File: src/rtl/vision_reset_sequencer.sv
// Staged release of NUM_STAGES downstream resets once the PLL is locked.
// Define VISION_RSTSEQ_TIMEOUT_EN to build the ready timeout and the sticky ERROR state.
module vision_reset_sequencer #(
  parameter int NUM_STAGES     = 4,
  parameter int DELAY_CYCLES   = 1024,
  parameter int TIMEOUT_CYCLES = 65536
) (
  input  logic                  clk,
  input  logic                  fabric_reset_n,
  input  logic                  pll_lock,
  input  logic                  soft_rst_req,
  input  logic [NUM_STAGES-1:0] stage_ready,
  output logic [NUM_STAGES-1:0] stage_reset_n,
  output logic                  seq_done,
  output logic                  seq_error,
  output logic [((NUM_STAGES > 1) ? $clog2(NUM_STAGES) : 1)-1:0] err_stage
);

  localparam int IDX_W = (NUM_STAGES > 1) ? $clog2(NUM_STAGES) : 1;
  localparam int DLY_W = $clog2(DELAY_CYCLES);
  localparam logic [IDX_W-1:0] LAST_IDX = IDX_W'(NUM_STAGES - 1);
  localparam logic [DLY_W-1:0] DLY_LAST = DLY_W'(DELAY_CYCLES - 1);

  if (NUM_STAGES < 1 || NUM_STAGES > 8) begin : g_bad_stages
    $error("NUM_STAGES must be in 1..8");
  end
  if (DELAY_CYCLES < 2 || TIMEOUT_CYCLES < 2) begin : g_bad_counts
    $error("DELAY_CYCLES and TIMEOUT_CYCLES must be at least 2");
  end

  typedef enum logic [2:0] {
    WAIT_LOCK,
    DELAY,
    WAIT_READY,
    DONE,
    ERROR
  } state_t;

  // NOTE: reset asserts asynchronously but deasserts on clk, so no flop sees a
  // release edge close to its clock edge.
  logic [1:0] rst_pipe;
  logic       rst_n;

  always_ff @(posedge clk or negedge fabric_reset_n) begin
    if (!fabric_reset_n) rst_pipe <= 2'b00;
    else                 rst_pipe <= {rst_pipe[0], 1'b1};
  end
  assign rst_n = rst_pipe[1];

  logic                  plock_meta, plock_s;
  logic [NUM_STAGES-1:0] rdy_meta, rdy_s;

  // NOTE: sequential state always uses non-blocking assignments so every flop
  // samples pre-edge values regardless of statement order.
  always_ff @(posedge clk or negedge rst_n) begin
    if (!rst_n) begin
      plock_meta <= 1'b0;
      plock_s    <= 1'b0;
      rdy_meta   <= '0;
      rdy_s      <= '0;
    end else begin
      plock_meta <= pll_lock;
      plock_s    <= plock_meta;
      rdy_meta   <= stage_ready;
      rdy_s      <= rdy_meta;
    end
  end

  state_t                state_q, state_d;
  logic [IDX_W-1:0]      idx_q, idx_d;
  logic [DLY_W-1:0]      dly_q, dly_d;
  logic [NUM_STAGES-1:0] rst_q, rst_d;
  logic                  abort;

`ifdef VISION_RSTSEQ_TIMEOUT_EN
  localparam int TMO_W = $clog2(TIMEOUT_CYCLES);
  localparam logic [TMO_W-1:0] TMO_LAST = TMO_W'(TIMEOUT_CYCLES - 1);
  logic [TMO_W-1:0] to_q, to_d;
  logic             err_q, err_d;
  logic [IDX_W-1:0] es_q, es_d;
`endif

  // Lock loss and soft request have the same effect, so their relative priority
  // collapses into one abort term.
  assign abort = !plock_s || soft_rst_req;

  // NOTE: every always_comb output gets a default first so no path infers a latch.
  always_comb begin
    state_d = state_q;
    idx_d   = idx_q;
    dly_d   = dly_q;
    rst_d   = rst_q;
`ifdef VISION_RSTSEQ_TIMEOUT_EN
    to_d    = to_q;
    err_d   = err_q;
    es_d    = es_q;
`endif
    if (state_q != ERROR && abort) begin
      state_d = WAIT_LOCK;
      idx_d   = '0;
      dly_d   = '0;
      rst_d   = '0;
    end else begin
      case (state_q)
        WAIT_LOCK: begin
          // Reaching here means plock_s is high and no soft request is pending.
          rst_d   = '0;
          idx_d   = '0;
          dly_d   = '0;
          state_d = DELAY;
        end
        DELAY: begin
          if (dly_q == DLY_LAST) begin
            rst_d[idx_q] = 1'b1;
            state_d      = WAIT_READY;
`ifdef VISION_RSTSEQ_TIMEOUT_EN
            to_d         = '0;
`endif
          end else begin
            dly_d = dly_q + 1'b1;
          end
        end
        WAIT_READY: begin
          if (rdy_s[idx_q]) begin
            if (idx_q == LAST_IDX) begin
              state_d = DONE;
            end else begin
              idx_d   = idx_q + 1'b1;
              dly_d   = '0;
              state_d = DELAY;
            end
          end
`ifdef VISION_RSTSEQ_TIMEOUT_EN
          else if (to_q == TMO_LAST) begin
            state_d = ERROR;
            rst_d   = '0;
            err_d   = 1'b1;
            es_d    = idx_q;
          end else begin
            to_d = to_q + 1'b1;
          end
`endif
        end
        DONE: ;
        ERROR: begin
          rst_d = '0;
`ifdef VISION_RSTSEQ_TIMEOUT_EN
          if (soft_rst_req) begin
            state_d = WAIT_LOCK;
            idx_d   = '0;
            err_d   = 1'b0;
            es_d    = '0;
          end
`else
          state_d = WAIT_LOCK;
`endif
        end
        default: state_d = WAIT_LOCK;
      endcase
    end
  end

  always_ff @(posedge clk or negedge rst_n) begin
    if (!rst_n) begin
      state_q <= WAIT_LOCK;
      idx_q   <= '0;
      dly_q   <= '0;
      rst_q   <= '0;
`ifdef VISION_RSTSEQ_TIMEOUT_EN
      to_q    <= '0;
      err_q   <= 1'b0;
      es_q    <= '0;
`endif
    end else begin
      state_q <= state_d;
      idx_q   <= idx_d;
      dly_q   <= dly_d;
      rst_q   <= rst_d;
`ifdef VISION_RSTSEQ_TIMEOUT_EN
      to_q    <= to_d;
      err_q   <= err_d;
      es_q    <= es_d;
`endif
    end
  end

  assign stage_reset_n = rst_q;
  assign seq_done      = (state_q == DONE);
`ifdef VISION_RSTSEQ_TIMEOUT_EN
  assign seq_error     = err_q;
  assign err_stage     = es_q;
`else
  assign seq_error     = 1'b0;
  assign err_stage     = '0;
`endif

endmodule

File: config.mk
export PLATFORM = ihp-sg13g2
export DESIGN_NAME = vision_reset_sequencer
export DESIGN_NICKNAME = d
export VERILOG_FILES = /design/src/rtl/vision_reset_sequencer.sv
export SDC_FILE = /design/constraint.sdc
export NUM_CORES = 1
export LEC_CHECK = 0
export BUFFER_PORTS_ARGS = -buffer_cell sg13g2_buf_4
export CAP_MARGIN = 40
export CORE_MARGIN = 24
export CORE_UTILIZATION = 45
export DETAILED_ROUTE_END_ITERATION = 7
export HOLD_SLACK_MARGIN = 0.08
export PLACE_DENSITY = 0.76
export SYNTH_ARGS = -nofsm -noshare
export SYNTH_HDL_FRONTEND = slang
export SYNTH_SLANG_ARGS = --single-unit
File: constraint.sdc
create_clock -name clk -period 3.05 [get_ports clk]
set_input_delay 0.915 -clock clk [delete_from_list [all_inputs] [get_ports clk]]
set_output_delay 0.915 -clock clk [all_outputs]
set_load 0.05 [all_outputs]
==> results of run 1 <==
==> path summary, 6_finish.rpt <==
check	startpoint	end	slack, ns	cells past startpoint
min in group asynchronous	rst_pipe[1]$_DFF_PN0_	rdy_meta[1]$_DFF_PN0_	0.43	0
worst min register to register	rdy_meta[0]$_DFF_PN0_	rdy_s[0]$_DFF_PN0_	0.19	0
max in group asynchronous	rst_pipe[1]$_DFF_PN0_	dly_q[6]$_DFFE_PN0P_	2.08	2
worst max register to register	dly_q[0]$_DFFE_PN0P_	dly_q[0]$_DFFE_PN0P_	1.61	5
worst max-delay path	state_q[1]$_DFFE_PN0P_	seq_done	1.31	3
worst min-delay path	rdy_meta[0]$_DFF_PN0_	rdy_s[0]$_DFF_PN0_	0.19	0
==> final cells by class <==
class                           count  area, µm²  share of cell area
Sequential cell                    30       1470               0.510
Multi-Input combinational cell     91        956               0.332
Timing Repair Buffer               19        225              0.0780
Clock buffer                        9        131              0.0453
Inverter                           11       61.7              0.0214
Tie cell                            4       29.0              0.0101
Clock inverter                      2       10.9             0.00378
==> synth_stat cells (all sizes together) <==
cell type,count
a221oi,3
inv,11
nand2,6
mux2,6
nor2,11
and3,2
tielo,1
nand3,4
buf,7
dfrbpq,30
or2,1
a21oi,9
nor4,3
a22oi,1
nor3,10
o21ai,4
nand4,4
tiehi,1
nor2b,3
or3,1
a21o,13
or4,2
nand3b,2
nand2b,6
==> registers in the layout, summed over array words and instances, names as in the netlist <==
name,cells
dly_q,10
state_q,2
plock_meta,1
rst_pipe,2
rdy_meta,4
rdy_s,4
plock_s,1
idx_q,2
stage_reset_n,4
==> per-layer routing <==
metal,vias up,wire length (µm)
Metal1,564,-
Metal2,507,2200
Metal3,29,1700
Metal4,0,139
Metal5,-,0
==> power breakdown <==
| part | switching, W | internal, W | total [W] |
|---|---|---|---|
| registers | 0.00000315 | 0.000535 | 0.000538 |
| clock network | 0.0000886 | 0.000109 | 0.000198 |
| logic | 0.0000143 | 0.00000905 | 0.0000233 |
| total | 0.000106 | 0.000654 | 0.000760 |
==> logic make-up (layout without fill, tap and decap cells) <==
logic type,after synthesis,in the layout,synth area share
muxes,6,6,0.0425
DFF,30,30,0.574
and+or+nand+nor,55,55,0.199
AOI/OAI and AO/OA,30,30,0.132
buffers and inverters,18,41,0.0468
other,2,4,0.00567
==> metrics by stage <==
| stage | instance area [µm²] | hold WS, ns | util |
|---|---|---|---|
| global route | 2880 | 0.198 | 0.533 |
| global placement | 2740 | 0.184 | 0.507 |
| floorplan | 2570 | 0.184 | - |
| CTS | 2880 | 0.192 | 0.533 |
| detailed placement | 2740 | 0.184 | 0.507 |
| finish | 2880 | 0.192 | 0.533 |
==> critical path, cell delays in order, from the launching register on <==
cell	delay, ns
dfrbpq_1	0.27
inv_2	0.10
nor2_1	0.08
buf_4	0.14
==> metrics, run 1 <==
FP Rows=19; Seq/Total Area, Yosys=0.574; CP Max Fanout=8; synthesized cell area=2560 µm²; # nets final=174; Final period util=0.569; DRC marker count from the first detailed-route iteration=77; GRT Overall Usage=0.0405; setup bufs post-CTS=0; Area growth, synth to finish=12.6%; fmax=576 MHz; Final Skew=0.00480 ns; outcome=completed; initial antenna violation count=0; PortBufs=12; diode count=0; routing usage on Metal3=0.0565; most frequent cells in the layout=30 x dfrbpq_1, 21 x buf_4, 13 x a21o_1, 12 x inv_1, 11 x nor2_1; clock-pin slew on the worst setup and hold paths=0.04 ns; Hold Crit Class=reg2reg; num tapcells=0; unrepaired setup endpoints after global routing=false; antenna viol nets, final=0; clk sink count=30; Yosys top cell by area=dfrbpq_1; CORE AREA=5410 µm²; startpoint types=flip-flop; GRT overflow=0; Die Ht=123 µm; critical path class=reg2out; total CTS buffers=9; Setup TNS=0 ns; DR WL/cell=24.3 µm; Synth Register Bits=30; I/O Pins=16; hold_buf cts=0; fin. max-slew vios=0; vias=1100; Max Root-Sink Buffers=2; Detailed Route WL=4040 µm; Max-cap violations=0; worst setup margin=1.31 ns; ranking of synthesized cells by area=dfrbpq_1 57%, a21o_1 6.4%, mux2_1 4.3%; Starting Density=0.473; pre-CTS setup slack=1.22 ns; cts repair resizes=0; Metal4 Use GR=0; slew margin rel.=0.831; syn avg cell area=18.2 µm²; largest net degree at the start of global routing=9; number of remaining DRC errors=0; first-pass GRT wire length=6710 µm; Mapped Cells=141; Die X=123 µm; Tot Pwr=0.000760 W; layout cell share with drive strength beyond 1=0.133; Hold Vio Cnt, Final=0; DP HPWL=2970 µm; number of global-route vias before repair=1079; Post-Layout Cell Count=166; Critical Path AT=0.82 ns; GRT Metal2 Usage=0.112; Period minus WS final=1.74 ns; leakage power=172 nW; CTS tree=done; max-fanout violation count=0; most used routing layer=Metal2; commonest non-fill, non-tap cell in the layout=dfrbpq_1; Worst Path Required=2.13 ns; Unique masters post-synth=26; GPL Wtd Cong=0.485; worst ir drop on vdd=2140 µV; Via-to-Cell Ratio=6.63; DR pass1 iterations=4; layout filler cell count=296; share of the synthesized area in the top cell type=0.574; die area=15200 µm²; Clock Latency Late Sink=0.22 ns; Placed Cells=155; H-tree Lvls=3; synth warn=1; final setup vio count=0; PwrDens=264 nW/µm²; CTS root buf=buf_4; Crit. End Element=output port; Worst Tran Pin Value=0.423 ns
No activity file was read; power rests on OpenSTA's default activity.
==> run 2: changes to the inputs <==
--- a/config.mk
+++ b/config.mk
@@ -11,7 +11,7 @@
 export CORE_UTILIZATION = 45
 export DETAILED_ROUTE_END_ITERATION = 7
 export HOLD_SLACK_MARGIN = 0.08
-export PLACE_DENSITY = 0.76
+export PLACE_DENSITY = 0.78
 export SYNTH_ARGS = -nofsm -noshare
 export SYNTH_HDL_FRONTEND = slang
 export SYNTH_SLANG_ARGS = --single-unit
==> constraint.sdc (replaced) <==
create_clock -name clk -period 1.4 [get_ports clk]
set_input_delay 0.42 -clock clk [delete_from_list [all_inputs] [get_ports clk]]
set_output_delay 0.42 -clock clk [all_outputs]
set_load 0.05 [all_outputs]
==> metrics, run 2 (synthesized netlist as in run 1, its figures left out) <==
outcome=completed; hold path startpoint=rdy_meta[3]$_DFF_PN0_; fin. max-slew vios=0; layout cell share with drive strength beyond 1=0.129; worst-path cell chain=nand3_1, or4_1, a221oi_1, buf_1, a21o_1; antenna viol nets, final=0; Via-to-Cell Ratio=6.58; Area growth, synth to finish=13.7%; switching pwr=0.000232 W; Placed Cells=159; commonest non-fill, non-tap cell in the layout=dfrbpq_1; Multi-input gate area=956 µm²; number of global-route vias before repair=1095; worst ir drop on vdd=5650 µV; Clock Latency Late Sink=0.21 ns; # nets final=178; Worst Reg-to-Reg Cells=5; Hold Crit Class=reg2reg; internal power=0.00142 W; layout filler cell count=286; fmax=792 MHz; critical path class=reg2reg; DR WL/cell=22.7 µm; GRT overflow=0; Hold Path Sink=rdy_s[3]$_DFF_PN0_; fin util=0.538; leakage power=172 nW; setup bufs post-CTS=0; Worst Tran Pin Value=0.217 ns; final setup vio count=0; Fin Hold WS=0.190 ns; total CTS buffers=9; die area=15200 µm²; internal reg-to-reg setup slack=0.14 ns; Max Root-Sink Buffers=2; Crit. End Element=flip-flop; GRT Overall Usage=0.0377; H-tree Lvls=3; initial antenna violation count=0; GPL Wtd Cong=0.482; PwrDens=569 nW/µm²; Final period util=0.902; Comb power frac=0.030; Detailed Route WL=3860 µm; Starting Density=0.473; Switching Share=0.140; Setup TNS=0 ns; startpoint types=flip-flop; pre-CTS setup slack=0.0662 ns; worst setup margin=0.137 ns; Sequential Area=1470 µm²; max reg flops=10; first-pass GRT wire length=6460 µm; reg-to-reg endpoint=dly_q[2]$_DFFE_PN0P_; Die Ht=123 µm; Critical Path AT=1.36 ns; hold_buf cts=0; CORE AREA=5410 µm²; WHS Path Cells=0; Hold Vio Cnt, Final=0; slew margin rel.=0.913; most frequent cells in the layout=30 x dfrbpq_1, 21 x buf_4, 13 x a21o_1, 12 x inv_1; DR pass1 iterations=4; CP max stage cell=dfrbpq_1; DP HPWL=2880 µm; Period minus WS final=1.26 ns; DRC marker count from the first detailed-route iteration=130; Worst Path Required=1.50 ns; diode count=0; I/O Pins=16; RR Startpoint=dly_q[0]$_DFFE_PN0P_; slowest stage delay, CP=0.25 ns; Clock Power Share=0.262; Max-cap violations=0; cts repair resizes=0; CP Max Fanout=8; FP Rows=19; number of remaining DRC errors=0; Post-Layout Cell Count=170; clk sink count=30; vias=1118; sequential power share=0.708; num tapcells=0; unrepaired setup endpoints after global routing=false; clock-pin slew on the worst setup and hold paths=0.04 ns; CTS root buf=buf_4; max-fanout violation count=0; Reg with most FFs=dly_q; Final Skew=0.00424 ns; CTS tree=done; largest net degree at the start of global routing=9; Die X=123 µm; PortBufs=12
==> run 2: changes by cell type in the layout (fill, tap and decap cells not counted), sizes merged <==
cell  change
buf       +4
==> run 2: cell type report <==
| cell class | instances | area share |
|---|---|---|
| tie cells | 4 | 0.00997 |
| flip-flops and latches | 30 | 0.505 |
| repair buffers | 23 | 0.0872 |
| inverters | 11 | 0.0212 |
| multi-input cells | 91 | 0.328 |
| clock buffers | 9 | 0.0449 |
| clock inverters | 2 | 0.00374 |
==> run 2: metal layers <==
| layer | GRT usage | routed length [µm] | vias to the layer above |
|---|---|---|---|
| Metal1 | - | - | 578 |
| Metal2 | 0.101 | 2080 | 506 |
| Metal3 | 0.0551 | 1680 | 34 |
| Metal4 | 0 | 90 | 0 |
| Metal5 | 0 | 0 | - |
==> run 2: worst max path at each step <==
stage                                 endpoint              startpoint
after floorplan                       seq_done  state_q[0]$_DFFE_PN0P_
after global placement    dly_q[7]$_DFFE_PN0P_            soft_rst_req
after detailed placement  dly_q[2]$_DFFE_PN0P_            soft_rst_req
after CTS                 dly_q[2]$_DFFE_PN0P_    dly_q[0]$_DFFE_PN0P_
after global routing      dly_q[4]$_DFFE_PN0P_    dly_q[0]$_DFFE_PN0P_
final                     dly_q[2]$_DFFE_PN0P_    dly_q[0]$_DFFE_PN0P_
==> run 2: stage by stage <==
stage	total power (W)	cell area (µm²)
2_1_floorplan	0.00122	2570
3_3_place_gp	0.00123	2770
3_5_place_dp	0.00123	2770
4_1_cts	0.00167	2910
5_1_grt	0.00171	2910
6_report	0.00166	2910
==> run 2: critical path: cells and delay by family (launching register included) <==
family	cells	cell delay [ns]
buffers and inverters	1	0.20
DFF	1	0.25
AOI/OAI and AO/OA	2	0.33
and+or+nand+nor	2	0.36
==> run 2: power by group through the flow <==
stage          registers (W)  clock network [W]  logic (W)
3_5_place_dp         0.00118                  0  0.0000494
5_1_grt              0.00117           0.000484  0.0000551
3_3_place_gp         0.00118                  0  0.0000481
2_1_floorplan        0.00119                  0  0.0000274
4_1_cts              0.00117           0.000445  0.0000497
6_report             0.00117           0.000434  0.0000501
==> run 3: changes to the inputs <==
--- a/config.mk
+++ b/config.mk
@@ -7,7 +7,7 @@
 export LEC_CHECK = 0
 export BUFFER_PORTS_ARGS = -buffer_cell sg13g2_buf_4
 export CAP_MARGIN = 40
-export CORE_MARGIN = 24
+export CORE_MARGIN = 18
 export CORE_UTILIZATION = 45
 export DETAILED_ROUTE_END_ITERATION = 7
 export HOLD_SLACK_MARGIN = 0.08
==> metrics, run 3 (synthesized netlist as in run 1, its figures left out) <==
outcome=completed; slew margin rel.=0.904; DR WL/cell=23.3 µm; Reg with most FFs=dly_q; layout cell share with drive strength beyond 1=0.136; Hold Vio Cnt, Final=0; Final Skew=0.00514 ns; # nets final=177; GRT overflow=0; clk sink count=30; number of remaining DRC errors=0; cts repair resizes=0; fmax=803 MHz; Die X=111 µm; PwrDens=570 nW/µm²; max-fanout violation count=0; layout filler cell count=281; DRC marker count from the first detailed-route iteration=119; Worst Tran Pin Value=0.240 ns; number of global-route vias before repair=1141; Post-Layout Cell Count=169; CP Max Fanout=7; critical path class=reg2reg; CTS tree=done; Sequential Area=1470 µm²; setup bufs post-CTS=0; num tapcells=0; DP HPWL=2950 µm; Crit. End Element=flip-flop; Clock Latency Late Sink=0.22 ns; most frequent cells in the layout=30 x dfrbpq_1, 21 x buf_4, 13 x a21o_1, 12 x inv_1, 11 x nor2_1; GRT Overall Usage=0.0513; worst ir drop on vdd=8370 µV; Area growth, synth to finish=13.5%; total CTS buffers=9; Multi-input gate area=956 µm²; H-tree Lvls=3; CORE AREA=5380 µm²; leakage power=171 nW; Critical Path AT=1.35 ns; die area=12400 µm²; Max Root-Sink Buffers=2; Final period util=0.890; commonest non-fill, non-tap cell in the layout=dfrbpq_1; Placed Cells=158; GPL Wtd Cong=0.473; first-pass GRT wire length=6830 µm; Setup TNS=0 ns; PortBufs=12; max reg flops=10; Hold Crit Class=reg2reg; internal reg-to-reg setup slack=0.15 ns; hold_buf cts=0; final setup vio count=0; clock-pin slew on the worst setup and hold paths=0.04 ns; unrepaired setup endpoints after global routing=false; I/O Pins=16; initial antenna violation count=0; Worst Path Required=1.50 ns; Max-cap violations=0; Detailed Route WL=3930 µm; antenna viol nets, final=0; hold path startpoint=rdy_meta[0]$_DFF_PN0_; CTS root buf=buf_4; diode count=0; vias=1095; DR pass1 iterations=4; Starting Density=0.476; fin. max-slew vios=0; Period minus WS final=1.25 ns; Tot Pwr=0.00166 W; Via-to-Cell Ratio=6.48; largest net degree at the start of global routing=9; startpoint types=flip-flop; FP Rows=19; Die Ht=111 µm; Worst setup startpoint=dly_q[1]$_DFFE_PN0P_; RR Startpoint=dly_q[1]$_DFFE_PN0P_
[run 3: path summary, 6_finish.rpt]
path | endpoint | cells past startpoint
worst max-delay path | dly_q[6]$_DFFE_PN0P_ | 5
worst min-delay path | rdy_s[0]$_DFF_PN0_ | 0
worst max register to register | dly_q[6]$_DFFE_PN0P_ | 5
worst min register to register | rdy_s[0]$_DFF_PN0_ | 0
max in group asynchronous | stage_reset_n[2]$_DFFE_PN0P_ | 1
min in group asynchronous | rst_pipe[0]$_DFF_PN0_ | 1
[run 3: cell type report]
class,instances,area share
multi-input combinational,91,0.329
sequential,30,0.506
inverter,11,0.0212
clock inverter,2,0.00375
timing repair buffer,22,0.0855
tie,4,0.00999
clock buffer,9,0.0449
[run 3: per-layer routing]
layer	up-vias	wire, µm	track usage
Metal1	572	-	-
Metal2	492	2160	0.143
Metal4	0	134	0.000781
Metal5	-	0	0
Metal3	31	1640	0.0707
[run 3: where the power goes]
part	internal, W	switching (W)	total [W]
clock	0.000239	0.000195	0.000434
combinational	0.0000197	0.0000298	0.0000496
sequential	0.00117	0.00000804	0.00117
[run 3: per-stage QoR]
stage               worst slack, ns   util  instance area [µm²]  hold WS [ns]
floorplan                     0.261      -                 2570         0.184
global placement              0.167  0.514                 2770         0.186
detailed placement            0.124  0.514                 2770         0.186
CTS                           0.158  0.540                 2910         0.196
global route                 0.0139  0.540                 2910         0.202
finish                        0.154  0.540                 2910         0.195
[run 3: worst max-delay path, stage by stage, from the launching register on]
cell and delay (ns):
dfrbpq_1 0.25, nand3_1 0.15, or4_1 0.26, a221oi_1 0.18, buf_2 0.17, a21o_1 0.12
